===== config.mk =====
export PLATFORM = ihp-sg13g2
export DESIGN_NAME = systolic_sequencer
export DESIGN_NICKNAME = d
export VERILOG_FILES = /design/src/rtl/systolic_sequencer.sv
export SDC_FILE = /design/constraint.sdc
export NUM_CORES = 1
export LEC_CHECK = 0
export BUFFER_PORTS_ARGS = -buffer_cell sg13g2_buf_1
export CAP_MARGIN = 20
export CORE_MARGIN = 20
export CORE_UTILIZATION = 40
export CTS_BUF_LIST = sg13g2_buf_8 sg13g2_buf_16
export DETAILED_ROUTE_END_ITERATION = 16
export PLACE_DENSITY = 0.63
export SYNTH_ARGS = -nofsm -noshare
export SYNTH_HDL_FRONTEND = slang
export SYNTH_SLANG_ARGS = --single-unit

===== constraint.sdc =====
create_clock -name clk -period 1.5 [get_ports clk]
set_clock_uncertainty 0.2 [all_clocks]
set_input_delay 0.225 -clock clk [delete_from_list [all_inputs] [get_ports clk]]
set_output_delay 0.225 -clock clk [all_outputs]
set_load 0.02 [all_outputs]

===== src/rtl/systolic_sequencer.sv =====
// Operand sequencer for an NxN output-stationary systolic array: buffers A/B, then drives skewed streams.
// Optional SYSTOLIC_SEQ_ERR_EN adds a sticky err_o for writes/starts dropped while busy.
module systolic_sequencer #(
  parameter int N        = 4,
  parameter int NUM_BITS = 8,
  parameter int PE_LAT   = 1
) (
  input  logic                           clk,
  input  logic                           rst,
  input  logic                           start_i,
  input  logic                           a_we_i,
  input  logic [$clog2(N)-1:0]           a_row_i,
  input  logic [$clog2(N)-1:0]           a_col_i,
  input  logic [NUM_BITS-1:0]            a_data_i,
  input  logic                           b_we_i,
  input  logic [$clog2(N)-1:0]           b_row_i,
  input  logic [$clog2(N)-1:0]           b_col_i,
  input  logic [NUM_BITS-1:0]            b_data_i,
  output logic [N-1:0][NUM_BITS-1:0]     north_o,
  output logic [N-1:0][NUM_BITS-1:0]     west_o,
  output logic                           array_clr_o,
  output logic                           busy_o,
  output logic                           done_o,
  output logic                           c_valid_o,
`ifdef SYSTOLIC_SEQ_ERR_EN
  output logic                           err_o,
`endif
  output logic [2:0]                     state_o
);

  localparam int IW = $clog2(N);
  localparam int PW = $clog2(2 * N);
  localparam int CW = $clog2(2 * N + PE_LAT);
  localparam logic [CW-1:0] FEED_LAST  = CW'(2 * N - 2);
  localparam logic [CW-1:0] DRAIN_LAST = CW'(N - 2 + PE_LAT);

  typedef enum logic [2:0] {
    S_IDLE  = 3'd0,
    S_CLEAR = 3'd1,
    S_FEED  = 3'd2,
    S_DRAIN = 3'd3,
    S_DONE  = 3'd4
  } state_t;

  state_t state, state_n;
  logic [CW-1:0] cnt, cnt_n;
  logic [PW-1:0] phase, tap;
  logic [NUM_BITS-1:0] a_buf [N][N];
  logic [NUM_BITS-1:0] b_buf [N][N];
  logic [N-1:0][NUM_BITS-1:0] north_n, west_n;
  logic can_write;

  // Handshake: start_i is a request sampled on any edge where busy_o=0; done_o pulses once per
  // completed run and c_valid_o stays high until the next accepted start.
  assign can_write = (state == S_IDLE) || (state == S_DONE);
  assign state_o   = state;

  always_comb begin
    state_n = state;
    cnt_n   = cnt;
    case (state)
      S_IDLE: begin
        if (start_i) begin
          state_n = S_CLEAR;
          cnt_n   = '0;
        end
      end
      S_CLEAR: begin
        state_n = S_FEED;
        cnt_n   = '0;
      end
      S_FEED: begin
        if (cnt == FEED_LAST) begin
          state_n = S_DRAIN;
          cnt_n   = '0;
        end else begin
          cnt_n = cnt + 1'b1;
        end
      end
      S_DRAIN: begin
        if (cnt == DRAIN_LAST) begin
          state_n = S_DONE;
          cnt_n   = '0;
        end else begin
          cnt_n = cnt + 1'b1;
        end
      end
      S_DONE: begin
        state_n = start_i ? S_CLEAR : S_IDLE;
        cnt_n   = '0;
      end
      default: begin
        state_n = S_IDLE;
        cnt_n   = '0;
      end
    endcase
  end

  // Taps are computed for the upcoming phase so the streams leave a register aligned with the state.
  always_comb begin
    north_n = '0;
    west_n  = '0;
    tap     = '0;
    phase   = cnt_n[PW-1:0];
    if (state_n == S_FEED) begin
      for (int j = 0; j < N; j++) begin
        tap = phase - PW'(j);
        if ((phase >= PW'(j)) && (tap < PW'(N))) begin
          north_n[j] = b_buf[tap[IW-1:0]][j];
          west_n[j]  = a_buf[j][tap[IW-1:0]];
        end
      end
    end
  end

  always_ff @(posedge clk or negedge rst) begin
    if (!rst) begin
      state <= S_IDLE;
      cnt   <= '0;
    end else begin
      state <= state_n;
      cnt   <= cnt_n;
    end
  end

  always_ff @(posedge clk or negedge rst) begin
    if (!rst) begin
      north_o     <= '0;
      west_o      <= '0;
      array_clr_o <= 1'b0;
      busy_o      <= 1'b0;
      done_o      <= 1'b0;
      c_valid_o   <= 1'b0;
    end else begin
      north_o     <= north_n;
      west_o      <= west_n;
      array_clr_o <= (state_n == S_CLEAR);
      busy_o      <= (state_n == S_CLEAR) || (state_n == S_FEED) || (state_n == S_DRAIN);
      done_o      <= (state_n == S_DONE);
      if (state_n == S_CLEAR) begin
        c_valid_o <= 1'b0;
      end else if (state_n == S_DONE) begin
        c_valid_o <= 1'b1;
      end
    end
  end

  always_ff @(posedge clk or negedge rst) begin
    if (!rst) begin
      for (int r = 0; r < N; r++) begin
        for (int c = 0; c < N; c++) begin
          a_buf[r][c] <= '0;
          b_buf[r][c] <= '0;
        end
      end
    end else if (can_write) begin
      if (a_we_i) a_buf[a_row_i][a_col_i] <= a_data_i;
      if (b_we_i) b_buf[b_row_i][b_col_i] <= b_data_i;
    end
  end

`ifdef SYSTOLIC_SEQ_ERR_EN
  always_ff @(posedge clk or negedge rst) begin
    if (!rst) begin
      err_o <= 1'b0;
    end else if (state_n == S_CLEAR && can_write) begin
      err_o <= 1'b0;
    end else if (busy_o && (start_i || a_we_i || b_we_i)) begin
      err_o <= 1'b1;
    end
  end
`endif

endmodule

==> results of run 1 <==
final cells by class:
cell class | count | share of cell area [%]
clock buffers | 58 | 7.479
inverters | 10 | 0.2062
multi-input cells | 673 | 29.10
flip-flops and latches | 330 | 49.70
repair buffers | 385 | 13.52
kinds of logic (layout without fill, tap and decap cells):
family,count (synthesis),count (layout),synth area share (%)
AOI/OAI and AO/OA,79,79,3.011
buffers and inverters,123,453,4.515
DFF,330,330,60.95
muxes,321,321,21.96
and+or+nand+nor,273,273,9.570
synth_stat cells, drive strengths merged:
cell type,instances
inv,10
and3,1
a21oi,22
nand2b,26
nor3,13
or2,6
nand3,100
nor2b,22
nor2,29
or3,5
and2,4
nand4,4
and4,1
mux2,321
o21ai,19
nor4,4
nand3b,3
dfrbpq,330
buf,113
a22oi,36
nand2,55
a21o,2
layout by cell type, fill, tap and decap left out, types with 2 or more instances in the layout:
cell type,count
nand2b_1,13
nor4_2,4
nand2_2,28
nand2_1,27
nand2b_2,13
nor2_1,7
nor2b_1,15
a21oi_2,15
nor3_1,2
dfrbpq_1,323
a21oi_1,7
nand3_1,100
and2_1,4
nor2_2,22
nand3b_1,3
buf_1,243
a22oi_1,36
o21ai_1,19
or2_1,6
nor3_2,11
or3_1,4
nor2b_2,7
dlygate4sd3_1,6
inv_1,9
a21o_1,2
dfrbpq_2,7
nand4_1,4
buf_16,53
mux2_1,321
buf_4,21
buf_2,39
buf_8,81
per-stage QoR:
step | setup WS (ns) | setup TNS, ns | cell area (um^2) | hold WS, ns
finish | -0.02350 | -0.2451 | 32560 | 0.03238
CTS | -0.03488 | -1.072 | 32110 | 0.006523
floorplan | 0.002784 | 0 | 26540 | 0.08386
global route | -0.1091 | -12.80 | 32560 | 0.005001
detailed placement | -0.1246 | -8.921 | 29150 | 0.09372
global placement | -0.1266 | -4.877 | 29140 | 0.09408
power by group:
group | internal, mW | switching (mW) | total [mW]
Sequential | 15.2 | 0.766 | 16.0
Combinational | 4.16 | 3.36 | 7.52
Clock | 5.16 | 2.59 | 7.75
final timing paths:
kind                              from  depth (start not counted)          to  slack [ns]
hold / removal             a_data_i[7]                          2   a_buf[55]        0.03
setup reg to reg            state_o[0]                          9   a_buf[41]       -0.02
hold reg to reg              c_valid_o                          2   c_valid_o        0.10
max in group asynchronous          rst                          5      cnt[3]        0.40
setup / recovery            state_o[0]                          9   a_buf[41]       -0.02
min in group asynchronous          rst                          2  b_buf[103]        0.17
state kept, by name (all words and copies together), names as in the netlist, 2 cells and up:
name	cells
cnt	4
west_o	32
state_o	2
b_buf	128
a_buf	128
north_o	32
metal layers:
| metal | wire (um) | vias to the layer above | global-route usage [%] | share of wire, % |
|---|---|---|---|---|
| Metal4 | 880 | 0 | 0.07232 | 1.8 |
| Metal3 | 23390 | 111 | 12.36 | 47 |
| Metal5 | 0 | - | 0 | 0 |
| Metal1 | - | 4874 | - | - |
| Metal2 | 25250 | 4470 | 17.04 | 51 |
timing repair:
| action | in CTS | in global routing |
|---|---|---|
| endpoints found under the setup margin | 280 | 304 |
| cloned | 0 | 0 |
| pin swaps | 26 | 45 |
| setup buffers | 17 | 15 |
| hold buffers | 6 | 0 |
| gates resized for setup | 48 | 66 |
| endpoints found under the hold margin | 17 | 0 |
==> results.md, run 1 <==
- Initial antenna violation count: 0
- DRC errors left: 0
- CTS Sinks: 330
- Clk Latency, worst-skew pair: 0.32 ns
- Taps Inserted: 0
- TritonCTS clock tree: built
- Failing checks: negative setup slack
- Largest net degree at the start of global routing: 9
- Antenna fix cells: 0
- Max transition margin: 90.09%
- Initial DRC Count: 393
- Setup Crit Path Kind: register to register
- Yosys reg bits: 330
- Register area share after synthesis: 60.95%
- Synth Area per Inst: 23.56 um^2
- Unrepaired setup endpoints after global routing: yes
- CP required: 1.50 ns
- Critical path cell sequence: buf_2 -> nor2_2 -> buf_8 -> nand2_2 -> or3_1 -> buf_4 -> nor2_2 -> buf_8 -> mux2_1
- Cell chosen for the clock root: buf_8
- Gate Count Post-Synth: 1126
- Core area: 0.06516 mm^2
- H-tree Lvls: 3
- Fin. Hold Viols: 0
- Synthesis warning total: 1
- Area grow syn2layout: 22.73%
- Synth unique cells: 34
- CP Data Arrival Time: 1.52 ns
- CP Launch Type: register
- Fin worst setup slack: -0.02350 ns
- First-pass GRT wire length: 75560 um
- Buf+Inv Stages, Crit Path: 4
- CTS Buffer Depth: 3
- Grt ovf: 0
- Crit path max fanout: 8
- Die area: 0.08852 mm^2
- CTS buffer count: 51
- Port bufs: 99
- Hold crit path type: primary input to register
- CP peak stage delay: 0.22 ns
- Area contributors post-synth: dfrbpq_1, mux2_1, nand3_1, buf_2, a22oi_1
- CP endpoint kind: register
- Initial Utilization: 40.71%
- Worst-Margin Slew: 0.2486 ns
- CP delay by family, top: buffers and inverters
- Ports: 100
- Pwr dens: 959.5 mW/mm^2
- CTS clk-pin slew, worst paths: 0.03 ns
- Final setup vio count: 25
- Final #Nets: 1480
- First-pass DRT Iterations: 4
- Maximum clock rate: 656.4 MHz
- Share of cells above drive strength 1: 20.88%
- Leakage power total: 2316 nW
- Total GRT Usage: 7.255%
- Wirelength, routed: 49520 um
- Horiz. Die Dim: 297.5 um
- Top cell type's share of synthesized area: 60.95%
- Vias: 9455
- Register Area: 0.01618 mm^2
- Number of global-route vias before repair: 10470
- Die Ht: 297.5 um
- Worst VDD drop: 11680 uV
- Via density: 6.494
- Dpl hpwl: 36330 um
- Finished Core Util: 49.96%
- Synth Net Count: 1155
- Avg WL per Cell: 34.01 um
- Synth area leader: dfrbpq_1
- Power Total: 31.24 mW
- # placed instances: 1364
- ANT nets after route: 0
- Max-cap violations: 0
- Finished Layout Cells: 1456
- Final period util: 101.6%
- Final Wtd Congestion: 0.4838
- Status: finished, violations left
- Fillcell total: 3415
- Syn Std Cell Area: 0.02653 mm^2
- Worst path slowest cell: dfrbpq_2
- Minimum clock period: 1.524 ns
- Area taken by multi-input logic gates: 0.009475 mm^2
- Max Transition Viols Final: 0
- Max-fanout violation count: 0
- Cell Rows: 67
Power figures use the tool's default switching activity.
==> run 2: changes to the inputs <==
--- a/config.mk
+++ b/config.mk
@@ -6,4 +6,5 @@
 export NUM_CORES = 1
 export LEC_CHECK = 0
+export ABC_AREA = 1
 export BUFFER_PORTS_ARGS = -buffer_cell sg13g2_buf_1
 export CAP_MARGIN = 20
==> constraint.sdc (replaced) <==
create_clock -name clk -period 1.5 [get_ports clk]
set_clock_uncertainty 0.2 [all_clocks]
set_input_delay 0.075 -clock clk [delete_from_list [all_inputs] [get_ports clk]]
set_output_delay 0.075 -clock clk [all_outputs]
set_load 0.02 [all_outputs]
==> results.md, run 2 <==
- Status: finished, violations left
- Failing checks: negative setup slack
- Final period util: 107.2% (+5.6 points)
- Max transition margin: 87.34% (-2.7 points)
- CP required: 1.49 ns (about the same)
- Synth unique cells: 22 (-35%)
- Worst reg-to-reg path cell count: 14 (+5)
- Design Area, Final: 0.03518 mm^2 (+8.1%)
- CP peak stage delay: 0.20 ns (-0.02 ns)
- CTS clk-pin slew, worst paths: 0.03 ns (about the same)
- Synth Area per Inst: 16.71 um^2 (-29%)
- Leakage power total: 2161 nW (-6.7%)
- Fillcell total: 3512 (+2.8%)
- Area grow syn2layout: 31.78%
- Max-cap violations: 0 (unchanged)
- Setup TNS: -4.523 ns (-4.278 ns)
- Fin. Hold Viols: 0 (unchanged)
- CTS buffer count: 51 (unchanged)
- Worst-Margin Slew: 0.3174 ns (+0.06876 ns)
- Die Ht: 298.4 um (+0.28%)
- R2R setup slack: -0.11 ns (-0.08 ns)
- Commonest non-fill, non-tap cell in the layout: nand2_1
- Fin Hold WS: 0.003780 ns (-0.02860 ns)
- Max-fanout violation count: 0 (unchanged)
- Cell Rows: 67 (unchanged)
- Yosys reg bits: 330 (unchanged)
- Fin worst setup slack: -0.1077 ns (-0.08423 ns)
- Pre-CTS setup slack: -0.2662 ns (-0.1416 ns)
- Grt ovf: 0 (unchanged)
- Top cell type's share of synthesized area: 60.55% (-0.40 points)
- Syn Std Cell Area: 0.02670 mm^2 (+0.65%)
- Max Transition Viols Final: 0 (unchanged)
- Clk Latency, worst-skew pair: 0.32 ns (about the same)
- Via density: 5.990 (-7.8%)
- TritonCTS clock tree: built
- CP endpoint kind: register
- ANT nets after route: 0 (unchanged)
- Avg WL per Cell: 27.62 um (-19%)
- Worst path slowest cell: dfrbpq_2
- Final Wtd Congestion: 0.4907 (+1.4%)
- Metal2 wire length: 30600 um (+21%)
- Port bufs: 99 (unchanged)
- First-pass DRT Iterations: 5 (+1)
- CP Data Arrival Time: 1.60 ns (+0.08 ns)
- Number of global-route vias before repair: 12480 (+19%)
- # placed instances: 1918 (+41%)
- Post-DP Area: 0.03032 mm^2 (+4.0%)
- Crit path max fanout: 8 (unchanged)
- Final setup vio count: 65 (+160%)
- CP Launch Type: register
- Commonest cells post-synth: nand2_1, dfrbpq_1, o21ai_1, nand3_1, nor2_1
- Synth area leader: dfrbpq_1
- Metal4 routed wirelength: 1321 um (+50%)
- DRC errors left: 0 (unchanged)
- Minimum clock period: 1.608 ns (+0.08423 ns)
- First-pass GRT wire length: 85460 um (+13%)
- Synthesis warning total: 1 (unchanged)
- Final #Nets: 2057 (+39%)
- Total GRT Usage: 8.011% (+0.76 points)
- Unrepaired setup endpoints after global routing: yes
- Cell chosen for the clock root: buf_8
- Most used cell, CP: nand2_2
- Post-synth top flop: dfrbpq_1
- Gate Count Post-Synth: 1598 (+42%)
- CTS Sinks: 330 (unchanged)
- Worst VDD drop: 24470 uV (+110%)
- CTS Buffer Depth: 3 (unchanged)
- Area contributors post-synth: dfrbpq_1, nand2_1, o21ai_1, nand3_1, nor2_1
- Share of cells above drive strength 1: 29.37% (+8.5 points)
- Vias: 12180 (+29%)
- Dpl hpwl: 41070 um (+13%)
- Die area: 0.08902 mm^2 (+0.56%)
- Critical path cell sequence: inv_2 -> nor3_2 -> nand2_2 -> nand3_1 -> nand2_2 -> buf_1 -> nor2_2 -> buf_8 -> buf_16 -> buf_8 -> nand2_2 -> nand2_2 -> nor2_1 -> nor2_1
- Initial DRC Count: 608 (+55%)
- Maximum clock rate: 622.0 MHz (-5.2%)
- Cell with the most instances after synthesis: nand2_1
- Worst r2r dst: west_o[5]
- Pwr dens: 979.9 mW/mm^2 (+2.1%)
- Largest net degree at the start of global routing: 9 (unchanged)
- Ports: 100 (unchanged)
- Hold crit path type: primary input to async pin
- Antenna fix cells: 0 (unchanged)
- Register area share after synthesis: 60.55% (-0.40 points)
- H-tree Lvls: 3 (unchanged)
- Metal3 WL: 24230 um (+3.6%)
- Initial Utilization: 40.90% (+0.19 points)
- Taps Inserted: 0 (unchanged)
- Initial antenna violation count: 0 (unchanged)
- Wirelength, routed: 56150 um (+13%)
- Finished Layout Cells: 2033 (+40%)
- Critical path startpoint: state_o[1]
- Worst r2r src: state_o[1]
- Commonest non-fill, non-tap cells in the layout: nand2_1, dfrbpq_1, o21ai_1, buf_1, nand2_2
- Horiz. Die Dim: 298.4 um (+0.28%)
- Setup Crit Path Kind: register to register
- Synth Net Count: 1627 (+41%)
- Largest regs: a_buf x128, b_buf x128
- Core area: 0.06528 mm^2 (+0.19%)
## run 2: changes by cell type after synthesis, moves of 36 or more
cell	before	now
nor2_2	3	52
a22oi_1	36	0
nor2_1	26	98
nand2_1	45	517
mux2_1	321	0
nand3_1	100	151
o21ai_1	19	257
## run 2: worst max path at each step
stage          cells past startpoint          end  slack (ns)
2_1_floorplan                     12  north_o[24]        0.02
3_3_place_gp                      13  north_o[11]       -0.11
3_5_place_dp                      13  north_o[21]       -0.27
4_1_cts                           15   west_o[16]       -0.08
5_1_grt                           14    west_o[5]       -0.19
6_report                          14    west_o[5]       -0.11
## run 2: what timing repair did
action                                  4_1_cts  5_1_grt
gates resized for setup                      88      239
setup buffers                                 8       27
endpoints found under the hold margin       135        0
endpoints found under the setup margin      241      302
pin swaps                                    23       58
hold buffers                                 26        0
## run 2: routing by layer
metal | vias up | global-route usage [%] | part of all wire, %
Metal2 | 5644 | 19.88 | 54
Metal5 | - | 0 | 0
Metal1 | 6343 | - | -
Metal3 | 190 | 12.85 | 43
Metal4 | 0 | 0.02402 | 2.4
## run 2: cell families (layout without fill, tap and decap cells)
group	count (synthesis)	in the layout	synth area share (%)
compound gates	259	259	8.801
xor+xnor	5	5	0.2718
buf+inv	133	568	4.261
flops	330	330	60.55
simple gates	871	871	26.12
## run 2: layout make-up
type / count / area (um^2) / area share (%)
flip-flops and latches: 330 / 16180 / 45.99
multi-input cells: 1135 / 10180 / 28.93
repair buffers: 477 / 6198 / 17.62
inverters: 33 / 194.1 / 0.5518
clock buffers: 58 / 2435 / 6.921
## run 2: where the power goes
part	total, mW	internal, mW	switching [mW]
clock	7.79	5.16	2.63
sequential	15.5	14.8	0.674
combinational	11.2	5.37	5.83
total	34.5	25.3	9.13
## run 2: critical path, delay by kind of cell, from the launching register on
kind,cells,cell delay [ns]
buf+inv,5,0.39
flops,1,0.20
simple gates,9,0.68
## run 2: through the flow
stage	power, mW	utilization, %
floorplan	19.97	-
global placement	24.53	46.44
detailed placement	24.66	46.45
CTS	33.07	51.53
global route	35.82	53.90
finish	34.48	53.90
==> run 3: changes to the inputs <==
CELL_PAD_IN_SITES_DETAIL_PLACEMENT = 0   (was unset)
CELL_PAD_IN_SITES_GLOBAL_PLACEMENT = 2   (was unset)
CORE_UTILIZATION = 37   (was 40)
PLACE_DENSITY = 0.8   (was 0.63)
==> results.md, run 3 (synthesis gave the netlist of run 2 again) <==
- Status: finished, violations left
- Failing checks: negative setup slack
- Initial Utilization: 37.61% (-3.3 points)
- CP Data Arrival Time: 1.55 ns (-0.05 ns)
- H-tree Lvls: 3 (unchanged)
- Clk Latency, worst-skew pair: 0.33 ns (about the same)
- Fin. Hold Viols: 0 (unchanged)
- Die Ht: 308.6 um (+3.4%)
- Largest regs: a_buf x128, b_buf x128
- Port bufs: 99 (unchanged)
- CTS Sinks: 330 (unchanged)
- Final Wtd Congestion: 0.4795 (-2.3%)
- DRC errors left: 0 (unchanged)
- Fillcell total: 4026 (+15%)
- Area grow syn2layout: 33.37%
- Avg WL per Cell: 27.96 um (+1.2%)
- CTS buffer count: 51 (unchanged)
- First-pass GRT wire length: 86320 um (+1.0%)
- Final setup vio count: 52 (-20%)
- Fin worst setup slack: -0.03998 ns (+0.06776 ns)
- Commonest non-fill, non-tap cells in the layout: nand2_1, dfrbpq_1, o21ai_1, buf_1, nand2_2
- Share of cells above drive strength 1: 30.15% (+0.78 points)
- Maximum clock rate: 649.4 MHz (+4.4%)
- First-pass DRT Iterations: 4 (-1)
- Via density: 5.902 (-1.5%)
- Crit path max fanout: 7 (-1)
- Vias: 12040 (-1.1%)
- CTS clk-pin slew, worst paths: 0.03 ns (about the same)
- Horiz. Die Dim: 308.6 um (+3.4%)
- Setup Crit Path Kind: register to register
- Max Transition Viols Final: 0 (unchanged)
- Number of global-route vias before repair: 12420 (-0.43%)
- Core area: 0.07100 mm^2 (+8.8%)
- Setup TNS: -0.8096 ns (+3.713 ns)
- Ports: 100 (unchanged)
- Wirelength, routed: 57030 um (+1.6%)
- Pwr dens: 1004 mW/mm^2 (+2.4%)
- Final period util: 102.7% (-4.5 points)
- Max-fanout violation count: 0 (unchanged)
- R2R setup slack: -0.04 ns (+0.07 ns)
- Minimum clock period: 1.540 ns (-0.06776 ns)
- CP required: 1.51 ns (+0.02 ns)
- Initial antenna violation count: 0 (unchanged)
- Max-cap violations: 0 (unchanged)
- CTS Buffer Depth: 3 (unchanged)
- Cell Rows: 70 (+4.5%)
- ANT nets after route: 0 (unchanged)
- Register Area: 0.01617 mm^2 (about the same)
- Commonest non-fill, non-tap cell in the layout: nand2_1
- Worst VDD drop: 62110 uV (+150%)
- CP endpoint kind: register
- Area taken by multi-input logic gates: 0.01031 mm^2 (+1.3%)
- Finished Core Util: 50.16% (-3.7 points)
- Initial DRC Count: 499 (-18%)
- Final #Nets: 2064 (+0.34%)
- Fin Hold WS: 0.08574 ns (+0.08196 ns)
- Taps Inserted: 0 (unchanged)
- Cell chosen for the clock root: buf_8
- Antenna fix cells: 0 (unchanged)
- Grt ovf: 0 (unchanged)
- Hold crit path type: register to register
- Total GRT Usage: 7.677% (-0.33 points)
- Unrepaired setup endpoints after global routing: yes
- Leakage power total: 2482 nW (+15%)
- Die area: 0.09525 mm^2 (+7.0%)
- Worst-Margin Slew: 0.3315 ns (+0.01414 ns)
- Dpl hpwl: 42010 um (+2.3%)
- Largest net degree at the start of global routing: 9 (unchanged)
- Max transition margin: 86.78% (-0.56 points)
- TritonCTS clock tree: built
- CP Launch Type: register
run 3: cell count changes in the layout (fill, tap and decap cells not counted), sizes merged:
cell         delta
buf             +5
dlygate4sd3     +2
run 3: area by class of cell:
cell class	count	share of cell area (%)
inverters	33	0.5554
flip-flops and latches	330	45.42
clock buffers	58	6.838
repair buffers	484	18.23
multi-input cells	1135	28.96
run 3: worst max-delay path: stages (launching register included):
cell and delay, ns:
dfrbpq_2 0.20, nor2_2 0.07, nand3_1 0.09, buf_4 0.10
inv_4 0.03, nand2_2 0.06, inv_2 0.04, a21oi_2 0.05
buf_8 0.11, buf_16 0.08, buf_8 0.09, buf_1 0.08
nand3_1 0.05, nand2_2 0.06, nor2_2 0.07, nor2_2 0.04
run 3: timing repair:
action,CTS,global route
endpoints found under the setup margin,211,255
resized for setup,138,251
hold buffers,28,0
endpoints found under the hold margin,226,0
pin swaps,61,97
setup buffers,20,21
run 3: layer usage:
| metal | up-vias | routed length (um) | GRT usage (%) |
|---|---|---|---|
| Metal2 | 5598 | 31710 | 18.84 |
| Metal4 | 0 | 448 | 0 |
| Metal5 | - | 0 | 0 |
| Metal1 | 6355 | - | - |
| Metal3 | 87 | 24870 | 12.48 |
run 3: where the power goes:
part,total [mW],internal (mW),switching (mW)
registers,15.5,14.8,0.666
logic,12.4,6.32,6.12
clock network,7.83,5.16,2.67
total,35.7,26.3,9.45
run 3: worst paths after layout:
check	from	cells past startpoint	end
max in group asynchronous	rst	7	b_buf[122]
min in group asynchronous	rst	3	north_o[13]
min reg2reg	a_buf[93]	2	a_buf[93]
min	a_buf[93]	2	a_buf[93]
max reg2reg	state_o[0]	15	north_o[6]
max	state_o[0]	15	north_o[6]
run 3: through the flow:
step / instance area, um^2 / setup slack, ns / cells / power, mW
6_report: 35610 / -0.03998 / 2040 / 35.74
3_5_place_dp: 30150 / -0.3918 / 1915 / 24.60
3_3_place_gp: 30130 / -0.1605 / 1913 / 24.47
2_1_floorplan: 26700 / 0.02047 / 1598 / 19.97
4_1_cts: 34070 / -0.05772 / 2020 / 34.17
5_1_grt: 35610 / -0.1426 / 2040 / 37.19
